[src/rtl/cpu_pkg.sv]
// Shared types and constants for the processor phase sequencer.
// Holds the FSM state encoding, the latched instruction class, the syscall kind,
// the PC source encoding and the registered strobe bundle.
package cpu_pkg;

    localparam int unsigned ST_W   = 4;
    localparam int unsigned ID_W   = 32;
    localparam int unsigned CODE_W = 32;

    typedef enum logic [3:0] {
        ST_IDLE   = 4'd0,
        ST_FETCH  = 4'd1,
        ST_DECODE = 4'd2,
        ST_EXEC   = 4'd3,
        ST_MEM    = 4'd4,
        ST_WB     = 4'd5,
        ST_SYS    = 4'd6,
        ST_RETIRE = 4'd7,
        ST_HALT   = 4'd8
    } state_e;

    typedef enum logic [3:0] {
        CL_NOP, CL_ALU, CL_LW, CL_SW, CL_BR, CL_J, CL_JR, CL_JAL, CL_SYS
    } class_e;

    typedef enum logic [1:0] {
        SK_NOP, SK_PRINT, SK_EXIT
    } sys_kind_e;

    typedef enum logic [1:0] {
        PC_INC    = 2'd0,
        PC_BRANCH = 2'd1,
        PC_JUMP   = 2'd2,
        PC_REG    = 2'd3
    } pc_src_e;

    // Instruction IDs produced by the decoder
    localparam logic [ID_W-1:0] ID_NOP       = ID_W'(0);
    localparam logic [ID_W-1:0] ID_ALU_LAST  = ID_W'(12);
    localparam logic [ID_W-1:0] ID_LW        = ID_W'(13);
    localparam logic [ID_W-1:0] ID_SW        = ID_W'(14);
    localparam logic [ID_W-1:0] ID_BR_FIRST  = ID_W'(15);
    localparam logic [ID_W-1:0] ID_BR_LAST   = ID_W'(20);
    localparam logic [ID_W-1:0] ID_J         = ID_W'(21);
    localparam logic [ID_W-1:0] ID_JR        = ID_W'(22);
    localparam logic [ID_W-1:0] ID_JAL       = ID_W'(23);
    localparam logic [ID_W-1:0] ID_ALU_X0    = ID_W'(24);
    localparam logic [ID_W-1:0] ID_ALU_X1    = ID_W'(25);
    localparam logic [ID_W-1:0] ID_SYSCALL   = ID_W'(26);
    localparam logic [ID_W-1:0] ID_MAX       = ID_SYSCALL;

    // Syscall codes
    localparam logic [CODE_W-1:0] SC_PRINT_INT = CODE_W'(1);
    localparam logic [CODE_W-1:0] SC_EXIT      = CODE_W'(2);
    localparam logic [CODE_W-1:0] SC_READ      = CODE_W'(3);
    localparam logic [CODE_W-1:0] SC_PRINT_4   = CODE_W'(4);
    localparam logic [CODE_W-1:0] SC_PRINT_8   = CODE_W'(8);

    typedef struct packed {
        logic    ir_load;
        logic    alu_en;
        logic    mem_req;
        logic    mem_we;
        logic    mem_sel;
        logic    rf_we;
        logic    rf_link;
        logic    pc_en;
        pc_src_e pc_src;
        logic    sys_print;
    } strobe_t;

    // Map a legal instruction ID onto the class the FSM sequences by
    function automatic class_e id_class(input logic [ID_W-1:0] id);
        if (id == ID_NOP)                                    return CL_NOP;
        if (id <= ID_ALU_LAST || id == ID_ALU_X0 || id == ID_ALU_X1) return CL_ALU;
        if (id == ID_LW)                                     return CL_LW;
        if (id == ID_SW)                                     return CL_SW;
        if (id >= ID_BR_FIRST && id <= ID_BR_LAST)           return CL_BR;
        if (id == ID_J)                                      return CL_J;
        if (id == ID_JR)                                     return CL_JR;
        if (id == ID_JAL)                                    return CL_JAL;
        if (id == ID_SYSCALL)                                return CL_SYS;
        return CL_NOP;
    endfunction

    // Unknown codes behave as a plain retire
    function automatic sys_kind_e sys_kind(input logic [CODE_W-1:0] code);
        if (code == SC_EXIT)                                 return SK_EXIT;
        if (code == SC_PRINT_INT)                            return SK_PRINT;
        if (code >= SC_PRINT_4 && code <= SC_PRINT_8)        return SK_PRINT;
        return SK_NOP;
    endfunction

endpackage

[src/rtl/mem_watchdog.sv]
// Bus watchdog: loadable down-counter timing one memory request.
// Ports: clk, reset (sync, active-high); clr reloads the budget; en counts while a
// request is outstanding; ack pauses counting; expire flags the last allowed cycle.
module mem_watchdog
    import cpu_pkg::*;
#(
    parameter int unsigned TIMEOUT = 16
) (
    input  logic clk,
    input  logic reset,
    input  logic clr,
    input  logic en,
    input  logic ack,
    output logic expire
);

    localparam int unsigned CW = (TIMEOUT > 1) ? $clog2(TIMEOUT) : 1;
    localparam logic [CW-1:0] LOAD = CW'(TIMEOUT - 1);

    logic [CW-1:0] cnt_q;

    // Count holds the remaining cycles after the current one
    always_ff @(posedge clk) begin
        if (reset) begin
            cnt_q <= '0;
        end else if (clr) begin
            cnt_q <= LOAD;
        end else if (en && !ack && cnt_q != '0) begin
            cnt_q <= cnt_q - CW'(1);
        end
    end

    assign expire = en && (cnt_q == '0);

endmodule

[src/rtl/phase_controller.sv]
// Multi-cycle phase sequencer: FETCH -> DECODE -> EXEC -> MEM/WB/SYS -> RETIRE.
// Inputs: start, decoded instr_id/sys_code, branch_cond, mem_ack.
// Outputs: registered per-phase strobes (IR, ALU, memory port, register file, PC),
// sticky halted/illegal/bus_err flags, retired-instruction counter, debug state.
module phase_controller
    import cpu_pkg::*;
#(
    parameter int unsigned CNT_W       = 32,
    parameter int unsigned MEM_TIMEOUT = 16
) (
    input  logic             clk,
    input  logic             reset,
    input  logic             start,
    input  logic [31:0]      instr_id,
    input  logic [31:0]      sys_code,
    input  logic             branch_cond,
    input  logic             mem_ack,
    output logic [ST_W-1:0]  state,
    output logic             ir_load,
    output logic             alu_en,
    output logic             mem_req,
    output logic             mem_we,
    output logic             mem_sel,
    output logic             rf_we,
    output logic             rf_link,
    output logic             pc_en,
    output logic [1:0]       pc_src,
    output logic             sys_print,
    output logic             halted,
    output logic             illegal,
    output logic             bus_err,
    output logic [CNT_W-1:0] retired
);

    state_e     state_q, state_d;
    class_e     class_q, class_d;
    sys_kind_e  sys_q, sys_d;
    logic       br_q, br_d;
    strobe_t    strb_q, strb_d;
    logic       halted_q, halted_d;
    logic       illegal_q, illegal_d;
    logic       bus_err_q, bus_err_d;
    logic [CNT_W-1:0] retired_q;
    logic       in_mem;
    logic       expire;

    assign in_mem = (state_q == ST_FETCH) || (state_q == ST_MEM);

    // Reloaded whenever no request is outstanding, so it is fresh on every FETCH/MEM entry
    mem_watchdog #(.TIMEOUT(MEM_TIMEOUT)) u_wdog (
        .clk    (clk),
        .reset  (reset),
        .clr    (!in_mem),
        .en     (in_mem),
        .ack    (mem_ack),
        .expire (expire)
    );

    // Next state, latched instruction context and sticky flags
    always_comb begin
        state_d   = state_q;
        class_d   = class_q;
        sys_d     = sys_q;
        br_d      = br_q;
        illegal_d = illegal_q;
        bus_err_d = bus_err_q;
        unique case (state_q)
            ST_IDLE:   if (start) state_d = ST_FETCH;
            ST_FETCH: begin
                if (mem_ack) begin
                    state_d = ST_DECODE;
                end else if (expire) begin
                    state_d   = ST_HALT;
                    bus_err_d = 1'b1;
                end
            end
            ST_DECODE: begin
                class_d = id_class(instr_id);
                sys_d   = sys_kind(sys_code);
                br_d    = branch_cond;
                if (instr_id == ID_NOP) begin
                    state_d = ST_RETIRE;
                end else if (instr_id > ID_MAX) begin
                    state_d   = ST_HALT;
                    illegal_d = 1'b1;
                end else begin
                    state_d = ST_EXEC;
                end
            end
            ST_EXEC: begin
                unique case (class_q)
                    CL_ALU, CL_JAL:      state_d = ST_WB;
                    CL_LW, CL_SW:        state_d = ST_MEM;
                    CL_SYS:              state_d = ST_SYS;
                    CL_BR, CL_J, CL_JR:  state_d = ST_FETCH;
                    default:             state_d = ST_RETIRE;
                endcase
            end
            ST_MEM: begin
                if (mem_ack) begin
                    state_d = (class_q == CL_SW) ? ST_RETIRE : ST_WB;
                end else if (expire) begin
                    state_d   = ST_HALT;
                    bus_err_d = 1'b1;
                end
            end
            ST_WB:     state_d = (class_q == CL_JAL) ? ST_FETCH : ST_RETIRE;
            ST_SYS:    state_d = (sys_q == SK_EXIT) ? ST_HALT : ST_RETIRE;
            ST_RETIRE: state_d = ST_FETCH;
            ST_HALT:   state_d = ST_HALT;
            default:   state_d = ST_HALT;
        endcase
        halted_d = halted_q || (state_d == ST_HALT);
    end

    // Strobes decoded from the state being entered so they register alongside it;
    // branch_cond is captured as EXEC is entered so pc_src is stable across EXEC
    always_comb begin
        strb_d = '0;
        unique case (state_d)
            ST_FETCH:  strb_d.mem_req = 1'b1;
            ST_DECODE: strb_d.ir_load = 1'b1;
            ST_EXEC: begin
                strb_d.alu_en = 1'b1;
                unique case (class_d)
                    CL_BR: begin
                        strb_d.pc_en  = 1'b1;
                        strb_d.pc_src = br_d ? PC_BRANCH : PC_INC;
                    end
                    CL_J: begin
                        strb_d.pc_en  = 1'b1;
                        strb_d.pc_src = PC_JUMP;
                    end
                    CL_JR: begin
                        strb_d.pc_en  = 1'b1;
                        strb_d.pc_src = PC_REG;
                    end
                    default: ;
                endcase
            end
            ST_MEM: begin
                strb_d.mem_req = 1'b1;
                strb_d.mem_sel = 1'b1;
                strb_d.mem_we  = (class_d == CL_SW);
            end
            ST_WB: begin
                strb_d.rf_we = 1'b1;
                if (class_d == CL_JAL) begin
                    strb_d.rf_link = 1'b1;
                    strb_d.pc_en   = 1'b1;
                    strb_d.pc_src  = PC_JUMP;
                end
            end
            ST_SYS: begin
                strb_d.sys_print = (sys_d == SK_PRINT);
                strb_d.pc_en     = (sys_d == SK_EXIT);
            end
            ST_RETIRE: strb_d.pc_en = 1'b1;
            default: ;
        endcase
    end

    always_ff @(posedge clk) begin
        if (reset) begin
            state_q   <= ST_IDLE;
            class_q   <= CL_NOP;
            sys_q     <= SK_NOP;
            br_q      <= 1'b0;
            strb_q    <= '0;
            halted_q  <= 1'b0;
            illegal_q <= 1'b0;
            bus_err_q <= 1'b0;
            retired_q <= '0;
        end else begin
            state_q   <= state_d;
            class_q   <= class_d;
            sys_q     <= sys_d;
            br_q      <= br_d;
            strb_q    <= strb_d;
            halted_q  <= halted_d;
            illegal_q <= illegal_d;
            bus_err_q <= bus_err_d;
            retired_q <= retired_q + CNT_W'(strb_q.pc_en);
        end
    end

    assign state     = state_q;
    assign ir_load   = strb_q.ir_load;
    assign alu_en    = strb_q.alu_en;
    assign mem_req   = strb_q.mem_req;
    assign mem_we    = strb_q.mem_we;
    assign mem_sel   = strb_q.mem_sel;
    assign rf_we     = strb_q.rf_we;
    assign rf_link   = strb_q.rf_link;
    assign pc_en     = strb_q.pc_en;
    assign pc_src    = strb_q.pc_src;
    assign sys_print = strb_q.sys_print;
    assign halted    = halted_q;
    assign illegal   = illegal_q;
    assign bus_err   = bus_err_q;
    assign retired   = retired_q;

endmodule

[config.mk]
export PLATFORM = ihp-sg13g2
export DESIGN_NAME = phase_controller
export DESIGN_NICKNAME = d
export VERILOG_FILES = /design/src/rtl/cpu_pkg.sv /design/src/rtl/mem_watchdog.sv /design/src/rtl/phase_controller.sv
export SDC_FILE = /design/constraint.sdc
export NUM_CORES = 1
export LEC_CHECK = 0
export BUFFER_PORTS_ARGS = -buffer_cell sg13g2_buf_2
export CORE_MARGIN = 25
export CORE_UTILIZATION = 57
export CTS_CLUSTER_DIAMETER = 30
export DETAILED_ROUTE_END_ITERATION = 8
export GPL_ROUTABILITY_DRIVEN = 0
export HOLD_SLACK_MARGIN = 0.05
export PLACE_DENSITY_LB_ADDON = 0.08
export SLEW_MARGIN = 20
export SYNTH_ARGS = -nofsm -noshare
export SYNTH_HDL_FRONTEND = slang
export SYNTH_HIERARCHICAL = 1
export SYNTH_SLANG_ARGS = --single-unit
export TNS_END_PERCENT = 100
[constraint.sdc]
create_clock -name clk -period 2.9 [get_ports clk]
set_clock_uncertainty 0.2 [all_clocks]
set_input_delay 0.725 -clock clk [delete_from_list [all_inputs] [get_ports clk]]
set_output_delay 0.725 -clock clk [all_outputs]
set_load 0.01 [all_outputs]
==> results of run 1 <==
[layout make-up]
type,count,area (µm²)
sequential,64,3135
multi-input combinational,291,2965
timing repair buffer,132,1172
clock buffer,17,391.9
inverter,20,108.9
fill,492,2442
tie,64,464.5
[through the flow]
| step | utilization (%) | instances | hold WS (ns) | worst slack (ns) |
|---|---|---|---|---|
| after CTS | 77.13 | 588 | 0.08487 | 0.5445 |
| after global placement | 73.46 | 571 | 0.07372 | 0.4488 |
| after global routing | 77.13 | 588 | 0.09538 | 0.3384 |
| after floorplan | - | 451 | 0.08692 | 0.7660 |
| final | 77.13 | 588 | 0.08616 | 0.5197 |
| after detailed placement | 73.46 | 571 | 0.07545 | 0.3759 |
[logic make-up after synthesis]
logic type,after synthesis,synth area share (%)
other cells,2,0.2300
compound gates,36,6.121
xor+xnor,33,7.589
buf+inv,32,3.133
flops,64,49.67
mux,3,0.8623
simple gates,219,32.39
[cells in the mapped netlist (9+ instances only)]
cell type  count  area share [%]
nor4_1        23             4.0
buf_1         11             1.3
dfrbpq_1      64              50
nand2_1       28             3.2
xnor2_1       18             4.1
inv_1         20             1.7
a21oi_1       13             1.9
nand4_1       11             1.9
nor2_1        62             7.1
and2_1        11             1.6
xor2_1        15             3.4
nor2b_1       14             2.0
o21ai_1        9             1.3
nor3_1        12             1.7
nand3_1       15             2.2
[sequential cells by signal, summed over array words and instances (netlist names), 2 cells and up, named ones only]
register	count
sys_q	2
class_q	4
pc_src	2
state	4
retired	32
u_wdog/cnt_q	4
[worst register-to-register path, delay by kind of cell (launching register included)]
kind	cells	stage delay, ns
xor+xnor	1	0.13
simple gates	7	1.31
flops	1	0.21
compound gates	2	0.36
[worst paths after layout]
kind,to,slack (ns)
setup / recovery,pc_src[1],0.52
hold / removal,bus_err,0.09
setup reg to reg,pc_src[1],0.52
hold reg to reg,bus_err,0.09
[power breakdown]
group / internal, mW / total, mW / switching (mW)
sequential: 1.20 / 1.21 / 0.00800
clock: 0.414 / 0.643 / 0.228
combinational: 0.0540 / 0.123 / 0.0686
total: 1.67 / 1.98 / 0.305
[metal layers]
metal	part of all wire (%)	vias to the layer above	track usage (%)
Metal1	-	1736	-
Metal2	59	1467	23.73
Metal3	37	100	11.46
Metal4	3.9	0	0.3419
Metal5	0	-	0
==> reports/metrics.csv, run 1 <==
stage;metric;value;unit
run_status;outcome;finished, violations left;
run_status;failing checks;fanout limit;
floorplanning;starting density of the core;59.11;%
grt;largest net degree at the start of global routing;17;
sta;minimum clock period;2.380;ns
detailed_routing;Metal3 WL;5570;µm
power_and_ir_drop;Final Power;1.977;mW
critical_path;largest stage delay on the critical path;0.28;ns
clocking;Num CTS Buffers;17;
critical_path;worst reg2reg startpoint;state[0];
sta;pins over their fanout limit;1;
critical_path;Buf/Inv on CP;0;
power_and_ir_drop;leak pwr;197.0;nW
sta;Final setup viols;0;
clocking;setup bufs post-CTS;0;
floorplanning;I/O pin count;119;
sta;Slew HR;86.78;%
yosys;Mapped Cells;389;
yosys;synthesized area;6312;µm²
critical_path;cell family with most CP delay;simple AND/OR/NAND/NOR gates;
floorplanning;die width;155.2;µm
clocking;clock-pin slew on the worst setup and hold paths;0.03;ns
critical_path;CP Launch Type;flip-flop;
detailed_routing;Metal4 Routed Length;585;µm
critical_path;CP Max Fanout;5;
detailed_routing;Metal2 wire length;8738;µm
critical_path;Arr. time, crit path;2.34;ns
yosys;Yosys reg bits;64;
grt;grt total ovfl;0;
grt;vias in the first global route;3341;
yosys;post-synthesis sequential area ratio;49.67;%
critical_path;slowest CP cell;nor3_1;
clocking;hold_buf cts;0;
sta;f_max;420.1;MHz
layout;commonest non-fill, non-tap cell in the layout;buf_2;
sta;final period utilization;82.08;%
yosys;YS warnings;4;
detailed_routing;# DRC;0;
detailed_routing;TritonRoute pass-1 iters;4;
yosys;ys flop type;dfrbpq_1;
detailed_routing;vias after detailed routing;3303;
layout;commonest non-fill, non-tap cells in the layout;buf_2 (118), dfrbpq_1 (64), tiehi (64);
worst_hold_path;hold_sp;bus_err;
clocking;Max H-tree Level;4;
grt;initial antenna violation count;0;
layout;post-route cell area;8237;µm²
sta;worst-margin pin slew;0.3314;ns
floorplanning;Core Region;10680;µm²
sta;Final Hold Viols;0;
clocking;TritonCTS clock tree;built;
layout;share of layout cells above drive strength 1;24.32;%
clocking;CTS root buf;buf_4;
floorplanning;die footprint;24100;µm²
critical_path;cell mode on critical path;nor3_1;
critical_path;CP Class;flip-flop to flip-flop;
floorplanning;site row count;27;
layout;area grow syn2layout;30.50;%
layout;antenna diode instance count;0;
grt;GRT Overall Usage;8.507;%
place;IO Port Bufs;118;
power_and_ir_drop;worst vdd ir;0.002080;V
sta;fin. max-slew vios;0;
critical_path;Worst path depth;10;
yosys;Yosys cell types;34;
clocking;Longest Clk Path Bufs;2;
power_and_ir_drop;Cell Pwr Density;240.0;nW/µm²
place;hpwl dp;12190;µm
worst_hold_path;hold-critical path depth;2;
floorplanning;Vert. Die Dim;155.2;µm
critical_path;FF-to-FF path depth;10;
grt;global-route wire length before repair;22770;µm
layout;NumNets Final;659;
detailed_routing;routed len/inst;25.33;µm
sta;RSZ-0062 raised after global routing;false;
sta;setup tns final;0;ns
detailed_routing;1st-iter DRT viols;286;
clocking;Worst-Skew Late Latency;0.32;ns
critical_path;CP cell instances;xnor2_1, nor3_1, and2_1, nor2b_1, or3_1, nand4_1, a21o_1, nor3_1, a21oi_1, nor4_1;
critical_path;Critical Path End Type;flip-flop;
detailed_routing;DR vias/cell;5.617;
clocking;Post-CTS Resized;0;
detailed_routing;Post-Route WL;14890;µm
critical_path;CP startpoint;state[0];
run;MaxCap Viol Count;0;
yosys;Avg Cell Area, Syn;16.23;µm²
floorplanning;tapcell count;0;
place;Area after DPL;7845;µm²
critical_path;Critical Path RT;2.86;ns
detailed_routing;Post-DRT Antenna Nets;0;
worst_hold_path;Worst Hold Class;flip-flop to flip-flop;
clocking;Sink Count;64;
No activity file was read; power rests on OpenSTA's default activity.
==> run 2, diff against run 1 <==
--- a/config.mk
+++ b/config.mk
@@ -7,7 +7,7 @@
 export LEC_CHECK = 0
 export BUFFER_PORTS_ARGS = -buffer_cell sg13g2_buf_2
 export CORE_MARGIN = 25
-export CORE_UTILIZATION = 57
+export CORE_UTILIZATION = 53
 export CTS_CLUSTER_DIAMETER = 30
 export DETAILED_ROUTE_END_ITERATION = 8
 export GPL_ROUTABILITY_DRIVEN = 0
==> constraint.sdc (replaced) <==
create_clock -name clk -period 2.2 [get_ports clk]
set_clock_uncertainty 0.2 [all_clocks]
set_input_delay 0.55 -clock clk [delete_from_list [all_inputs] [get_ports clk]]
set_output_delay 0.55 -clock clk [all_outputs]
set_load 0.01 [all_outputs]
==> run 2 against run 1 <==
Net effect: combinational power grew 33%; fmax increased by 17%; largest cell class unchanged; critical endpoint unchanged; routed wire length decreased by 5.1%; the flow still finishes with violations (fanout limit); global-route usage shrank 0.85 points; power up 32%; sequential share of layout area is 0.30 points lower; sequential power is 32% higher; critical path depth stayed put; sequential cell count unchanged.
==> reports/metrics.csv, run 2 (synthesized netlist as in run 1, its figures left out) <==
stage;metric;value;unit;change
sta;final period utilization;92.29;%;+10 points
clocking;Worst-Skew Late Latency;0.33;ns;about the same
sta;Final setup viols;0;;unchanged
power_and_ir_drop;P_sw;0.4033;mW;+32%
clocking;Sink Count;64;;unchanged
clocking;clock-pin slew on the worst setup and hold paths;0.03;ns;about the same
grt;initial antenna violation count;0;;unchanged
sta;fin. max-slew vios;0;;unchanged
detailed_routing;DR vias/cell;5.398;;-3.9%
grt;grt total ovfl;0;;unchanged
layout;commonest non-fill, non-tap cells in the layout;buf_2 (118), dfrbpq_1 (64), tiehi (64);;
power_and_ir_drop;P_int;2.207;mW;+32%
layout;NumNets Final;666;;+1.1%
layout;antenna diode instance count;0;;unchanged
run_status;failing checks;fanout limit;;
sta;f_max;492.5;MHz;+17%
sta;Slew HR;87.05;%;+0.27 points
sta;minimum clock period;2.030;ns;-0.3500 ns
layout;share of layout cells above drive strength 1;24.37;%;+0.050 points
grt;global-route wire length before repair;22150;µm;-2.7%
clocking;setup bufs post-CTS;0;;unchanged
clocking;Post-CTS Resized;0;;unchanged
floorplanning;die footprint;25320;µm²;+5.1%
layout;area occupied by multi-input gates;2979;µm²;+0.49%
worst_hold_path;Worst Hold Class;flip-flop to flip-flop;;
critical_path;Arr. time, crit path;2.01;ns;-0.33 ns
place;hpwl dp;11830;µm;-3.0%
layout;commonest non-fill, non-tap cell in the layout;buf_2;;
worst_hold_path;hold_sp;bus_err;;
clocking;hold_buf cts;0;;unchanged
layout;number of flip-flops in the largest register;32;;unchanged
worst_hold_path;hold-critical path depth;2;;unchanged
detailed_routing;Post-Route WL;14140;µm;-5.1%
grt;largest net degree at the start of global routing;17;;unchanged
power_and_ir_drop;Final Power;2.610;mW;+32%
floorplanning;Vert. Die Dim;159.1;µm;+2.5%
power_and_ir_drop;Comb pwr share;6.3;%;about the same
place;placed cells;578;;+1.2%
detailed_routing;1st-iter DRT viols;265;;-7.3%
power_and_ir_drop;clock group share of total power;32.6;%;about the same
sta;pins over their fanout limit;1;;unchanged
critical_path;CP startpoint;state[0];;
layout;FF+latch area;3135;µm²;unchanged
floorplanning;tapcell count;0;;unchanged
detailed_routing;Post-DRT Antenna Nets;0;;unchanged
detailed_routing;TritonRoute pass-1 iters;4;;unchanged
place;IO Port Bufs;118;;unchanged
critical_path;Critical Path End Type;flip-flop;;
clocking;Num CTS Buffers;17;;unchanged
run_status;outcome;finished, violations left;;
grt;GRT Overall Usage;7.654;%;-0.85 points
clocking;TritonCTS clock tree;built;;
detailed_routing;vias after detailed routing;3212;;-2.8%
grt;vias in the first global route;3305;;-1.1%
power_and_ir_drop;worst vdd ir;0.004561;V;+120%
sta;worst-margin pin slew;0.3246;ns;-0.006821 ns
power_and_ir_drop;Seq pwr share;61.1;%;-0.2 points
critical_path;Critical Path RT;2.18;ns;-0.68 ns
detailed_routing;# DRC;0;;unchanged
sta;RSZ-0062 raised after global routing;false;;
clocking;Longest Clk Path Bufs;2;;unchanged
run;MaxCap Viol Count;0;;unchanged
critical_path;worst reg2reg startpoint;state[0];;
clocking;CTS root buf;buf_4;;
detailed_routing;routed len/inst;23.76;µm;-6.2%
layout;Non-Filler Instances;595;;+1.2%
critical_path;FF-to-FF path depth;10;;unchanged
power_and_ir_drop;sw frac;15.45;%;+0.019 points
floorplanning;starting density of the core;54.98;%;-4.1 points
sta;setup tns final;0;ns;unchanged
floorplanning;site row count;28;;+3.7%
layout;Fill cells;576;;+17%
floorplanning;die width;159.1;µm;+2.5%
power_and_ir_drop;Cell Pwr Density;314.4;nW/µm²;+31%
layout;post-layout util;72.31;%;-4.8 points
critical_path;CP Launch Type;flip-flop;;
power_and_ir_drop;leak pwr;235.6;nW;+20%
layout;area grow syn2layout;31.53;%;
clocking;Max H-tree Level;4;;unchanged
sta;Final Hold Viols;0;;unchanged
floorplanning;Core Region;11480;µm²;+7.5%
critical_path;CP Class;flip-flop to flip-flop;;
critical_path;CP Max Fanout;6;;+1
floorplanning;I/O pin count;119;;unchanged
-- run 2: changes by cell type in the layout (fill, tap and decap cells not counted), sizes merged --
cell  change
buf       +7
-- run 2: layout make-up --
type,count,share of cell area [%]
Clock buffer,17,4.720
Multi-Input combinational cell,291,35.88
Sequential cell,64,37.76
Tie cell,64,5.594
Timing Repair Buffer,139,14.73
Inverter,20,1.311
-- run 2: power groups by stage --
stage          sequential (mW)  clock, mW  combinational, mW
2_1_floorplan             1.61          0             0.0818
3_5_place_dp              1.61          0              0.160
5_1_grt                   1.60      0.917              0.184
4_1_cts                   1.60      0.871              0.160
3_3_place_gp              1.61          0              0.155
6_report                  1.60      0.850              0.164
-- run 2: worst paths after layout --
check | to | slack, ns
setup / recovery | pc_src[1] | 0.17
hold / removal | bus_err | 0.09
setup reg to reg | pc_src[1] | 0.17
hold reg to reg | bus_err | 0.09
-- run 2: metal layers --
metal	global-route usage (%)	wire (µm)	vias up
Metal4	0.05247	365	2
Metal2	21.11	8265	1396
Metal5	0	2	-
Metal1	-	-	1749
Metal3	10.66	5503	65
-- run 2: stage by stage --
step / instance area (µm²) / hold WS (ns) / worst slack (ns)
after CTS: 8288 / 0.09378 / 0.07571
after global placement: 7896 / 0.07339 / 0.06883
after floorplan: 6762 / 0.08692 / 0.1630
final: 8303 / 0.08810 / 0.1697
after global routing: 8303 / 0.1133 / 0.0002460
after detailed placement: 7896 / 0.08492 / 0.01271
-- run 2: critical path, cell delays in order, from the launching register on --
cell,delay [ns]
dfrbpq_1,0.22
xnor2_1,0.15
nor3_2,0.13
and2_1,0.12
nor2b_1,0.16
or3_1,0.13
nand4_1,0.17
a21o_1,0.20
nor3_2,0.13
a21oi_1,0.11
nor4_1,0.16
==> run 3, diff against run 2 <==
--- a/config.mk
+++ b/config.mk
@@ -5,9 +5,10 @@
 export SDC_FILE = /design/constraint.sdc
 export NUM_CORES = 1
 export LEC_CHECK = 0
+export ABC_AREA = 1
 export BUFFER_PORTS_ARGS = -buffer_cell sg13g2_buf_2
 export CORE_MARGIN = 25
-export CORE_UTILIZATION = 53
+export CORE_UTILIZATION = 52
 export CTS_CLUSTER_DIAMETER = 30
 export DETAILED_ROUTE_END_ITERATION = 8
 export GPL_ROUTABILITY_DRIVEN = 0
==> run 3 against run 2 <==
Net effect: the run ends with fanout limit, setup timing unresolved; worst setup slack got worse by 0.18 ns; sequential power about the same; worst hold slack improved by 0.0077 ns; non-clock buffer count up 43; critical path type unchanged; critical endpoint is now retired[31]; largest power group unchanged.
==> reports/metrics.csv, run 3 <==
stage;metric;value;unit;change
run;MaxCap Viol Count;0;;unchanged
layout;Fill cells;537;;-6.8%
sta;final period utilization;100.6;%;+8.3 points
power_and_ir_drop;P_int;2.200;mW;-0.32%
run_status;failing checks;fanout limit, setup timing;;
place;hpwl dp;11630;µm;-1.7%
clocking;hold_buf cts;0;;unchanged
floorplanning;tapcell count;0;;unchanged
clocking;Worst-Skew Late Latency;0.33;ns;about the same
yosys;share of the synthesized area in the top cell type;52.21;%;+2.5 points
critical_path;CP Launch Type;flip-flop;;
detailed_routing;1st-iter DRT viols;216;;-18%
clocking;TritonCTS clock tree;built;;
floorplanning;Vert. Die Dim;157.5;µm;-1.0%
grt;global-route wire length before repair;21430;µm;-3.2%
sta;fin. max-slew vios;0;;unchanged
layout;antenna diode instance count;0;;unchanged
clocking;Max H-tree Level;4;;unchanged
detailed_routing;# DRC;0;;unchanged
sta;minimum clock period;2.213;ns;+0.1826 ns
layout;number of flip-flops in the largest register;32;;unchanged
power_and_ir_drop;worst vdd ir;0.003425;V;-25%
critical_path;Critical Path End Type;flip-flop;;
critical_path;CP Max Fanout;4;;-2
layout;NumNets Final;733;;+10%
grt;GRT Overall Usage;7.888;%;+0.23 points
yosys;YS warnings;4;;unchanged
yosys;most common library cells after synthesis;nor2_1 (65), dfrbpq_1 (64), inv_1 (54), nand2_1 (48), nor3_1 (39);;
floorplanning;starting density of the core;53.25;%;-1.7 points
floorplanning;die footprint;24800;µm²;-2.1%
sta;RSZ-0062 raised after global routing;true;;
run_status;outcome;finished, violations left;;
layout;commonest non-fill, non-tap cells in the layout;buf_2 (121), tiehi (64), nor2_1 (63);;
floorplanning;I/O pin count;119;;unchanged
power_and_ir_drop;Seq pwr share;61.4;%;+0.3 points
power_and_ir_drop;Cell Pwr Density;308.8;nW/µm²;-1.8%
layout;post-layout util;74.65;%;+2.3 points
yosys;most common cell in the netlist;nor2_1;;
power_and_ir_drop;sw frac;15.38;%;-0.071 points
worst_hold_path;hold-critical path depth;2;;unchanged
sta;Final Worst Setup Slack;-0.01285;ns;-0.1826 ns
clocking;CTS root buf;buf_4;;
yosys;Avg Cell Area, Syn;14.79;µm²;-8.8%
layout;area occupied by multi-input gates;2576;µm²;-14%
critical_path;CP Class;flip-flop to flip-flop;;
layout;area grow syn2layout;40.18;%;
yosys;synthesized area;6006;µm²;-4.9%
yosys;Synth area leader;dfrbpq_1;;
sta;Final setup viols;2;;+2
place;IO Port Bufs;118;;unchanged
detailed_routing;Post-Route WL;14090;µm;-0.36%
yosys;Mapped Cells;406;;+4.4%
clocking;Num CTS Buffers;17;;unchanged
layout;Non-Filler Instances;662;;+11%
clocking;clock-pin slew on the worst setup and hold paths;0.03;ns;about the same
yosys;post-synthesis sequential area ratio;52.21;%;+2.5 points
yosys;Synth area leaders;dfrbpq_1 (52%), nor2_1 (7.9%), nor3_1 (5.9%);;
place;placed cells;631;;+9.2%
layout;share of layout cells above drive strength 1;25.98;%;+1.6 points
grt;initial antenna violation count;0;;unchanged
power_and_ir_drop;clock group share of total power;32.8;%;+0.2 points
critical_path;Arr. time, crit path;2.21;ns;+0.20 ns
clocking;Longest Clk Path Bufs;2;;unchanged
power_and_ir_drop;Comb pwr share;5.8;%;-0.5 points
yosys;Yosys cell types;27;;-21%
detailed_routing;routed len/inst;21.28;µm;-10%
clocking;Sink Count;64;;unchanged
floorplanning;die width;157.5;µm;-1.0%
sta;worst-margin pin slew;0.2209;ns;-0.1038 ns
grt;vias in the first global route;3424;;+3.6%
floorplanning;site row count;28;;unchanged
floorplanning;Core Region;11280;µm²;-1.8%
sta;Slew HR;91.19;%;+4.1 points
layout;commonest non-fill, non-tap cell in the layout;buf_2;;
grt;largest net degree at the start of global routing;17;;unchanged
detailed_routing;vias after detailed routing;3377;;+5.1%
detailed_routing;Post-DRT Antenna Nets;0;;unchanged
power_and_ir_drop;leak pwr;224.2;nW;-4.8%
critical_path;Critical Path RT;2.20;ns;+0.02 ns
detailed_routing;TritonRoute pass-1 iters;4;;unchanged
place;Placement Setup Slack;-0.1394;ns;-0.1521 ns
yosys;Yosys reg bits;64;;unchanged
layout;FF+latch area;3141;µm²;+0.17%
grt;grt total ovfl;0;;unchanged
detailed_routing;DR vias/cell;5.101;;-5.5%
worst_hold_path;Worst Hold Class;flip-flop to flip-flop;;
sta;f_max;451.9;MHz;-8.2%
yosys;ys flop type;dfrbpq_1;;
power_and_ir_drop;P_sw;0.3999;mW;-0.86%
critical_path;FF-to-FF path depth;16;;+6
sta;pins over their fanout limit;1;;unchanged
sta;Final Hold Viols;0;;unchanged
run 3: cell count changes in the layout (fill, tap and decap cells not counted), sizes merged, moves of 7 or more:
cell,previous run,this run
and2,11,4
buf,156,199
xnor2,18,1
nor3,13,46
a221oi,8,0
xor2,15,0
inv,20,55
nor2,62,70
nand2,28,53
run 3: final timing paths:
kind | to | startpoint | slack, ns
worst min-delay path | bus_err | bus_err | 0.1
worst max register to register | retired[31] | pc_en | -0.01
worst min register to register | bus_err | bus_err | 0.1
worst max-delay path | retired[31] | pc_en | -0.01
run 3: area by class of cell:
cell class                      count  area share, %
Clock buffer                       17          4.655
Timing Repair Buffer              182          18.30
Tie cell                           64          5.517
Sequential cell                    64          37.31
Multi-Input combinational cell    280          30.60
Inverter                           55          3.621
run 3: cell families (layout without fill, tap and decap cells):
family | after synthesis | after routing | share of synthesized area (%)
other | 2 | 64 | 0.2417
flip-flops | 64 | 64 | 52.21
buffers and inverters | 60 | 254 | 5.680
AND/OR/NAND/NOR | 245 | 245 | 36.25
AO/OA/AOI/OAI | 34 | 34 | 5.376
XOR/XNOR | 1 | 1 | 0.2417
run 3: what timing repair did:
item | 4_1_cts | 5_1_grt
endpoints found under the setup margin | 5 | 12
gates resized for setup | 0 | 14
pin swaps | 1 | 7
setup buffers | 3 | 11
run 3: per-stage QoR:
step / hold slack [ns] / setup TNS, ns / total power, mW / area, µm²
5_1_grt: 0.1268 / -1.081 / 2.696 / 8419
3_5_place_dp: 0.08739 / -0.7175 / 1.756 / 7853
4_1_cts: 0.09660 / 0 / 2.616 / 8272
6_report: 0.09579 / -0.01752 / 2.600 / 8419
3_3_place_gp: 0.08615 / -0.1238 / 1.752 / 7853
2_1_floorplan: 0.09955 / -0.003376 / 1.678 / 6456
run 3: worst max-delay path, cell delays in order, from the launching register on:
cell and delay (ns):
dfrbpq_2 0.19, nand2_2 0.07, nor3_2 0.12, nand4_1 0.17, nor3_2 0.13, nand4_1 0.11
buf_2 0.11, nor3_2 0.09, nand4_1 0.10, buf_2 0.11, nor3_2 0.08, nand4_1 0.11
buf_2 0.11, nor3_2 0.15, nand2_2 0.08, nand2b_1 0.05, nor2b_1 0.10
run 3: metal layers:
layer / wire, µm / up-vias / track usage, %
Metal1: - / 1854 / -
Metal2: 6810 / 1435 / 17.93
Metal3: 6885 / 86 / 13.91
Metal4: 371 / 2 / 0.09409
Metal5: 17 / - / 0
run 3: power groups by stage:
stage	Sequential, mW	Clock, mW	Combinational [mW]
6_report	1.60	0.853	0.152
5_1_grt	1.60	0.930	0.170
4_1_cts	1.60	0.875	0.146
3_5_place_dp	1.61	0	0.145
3_3_place_gp	1.61	0	0.142
2_1_floorplan	1.61	0	0.0677
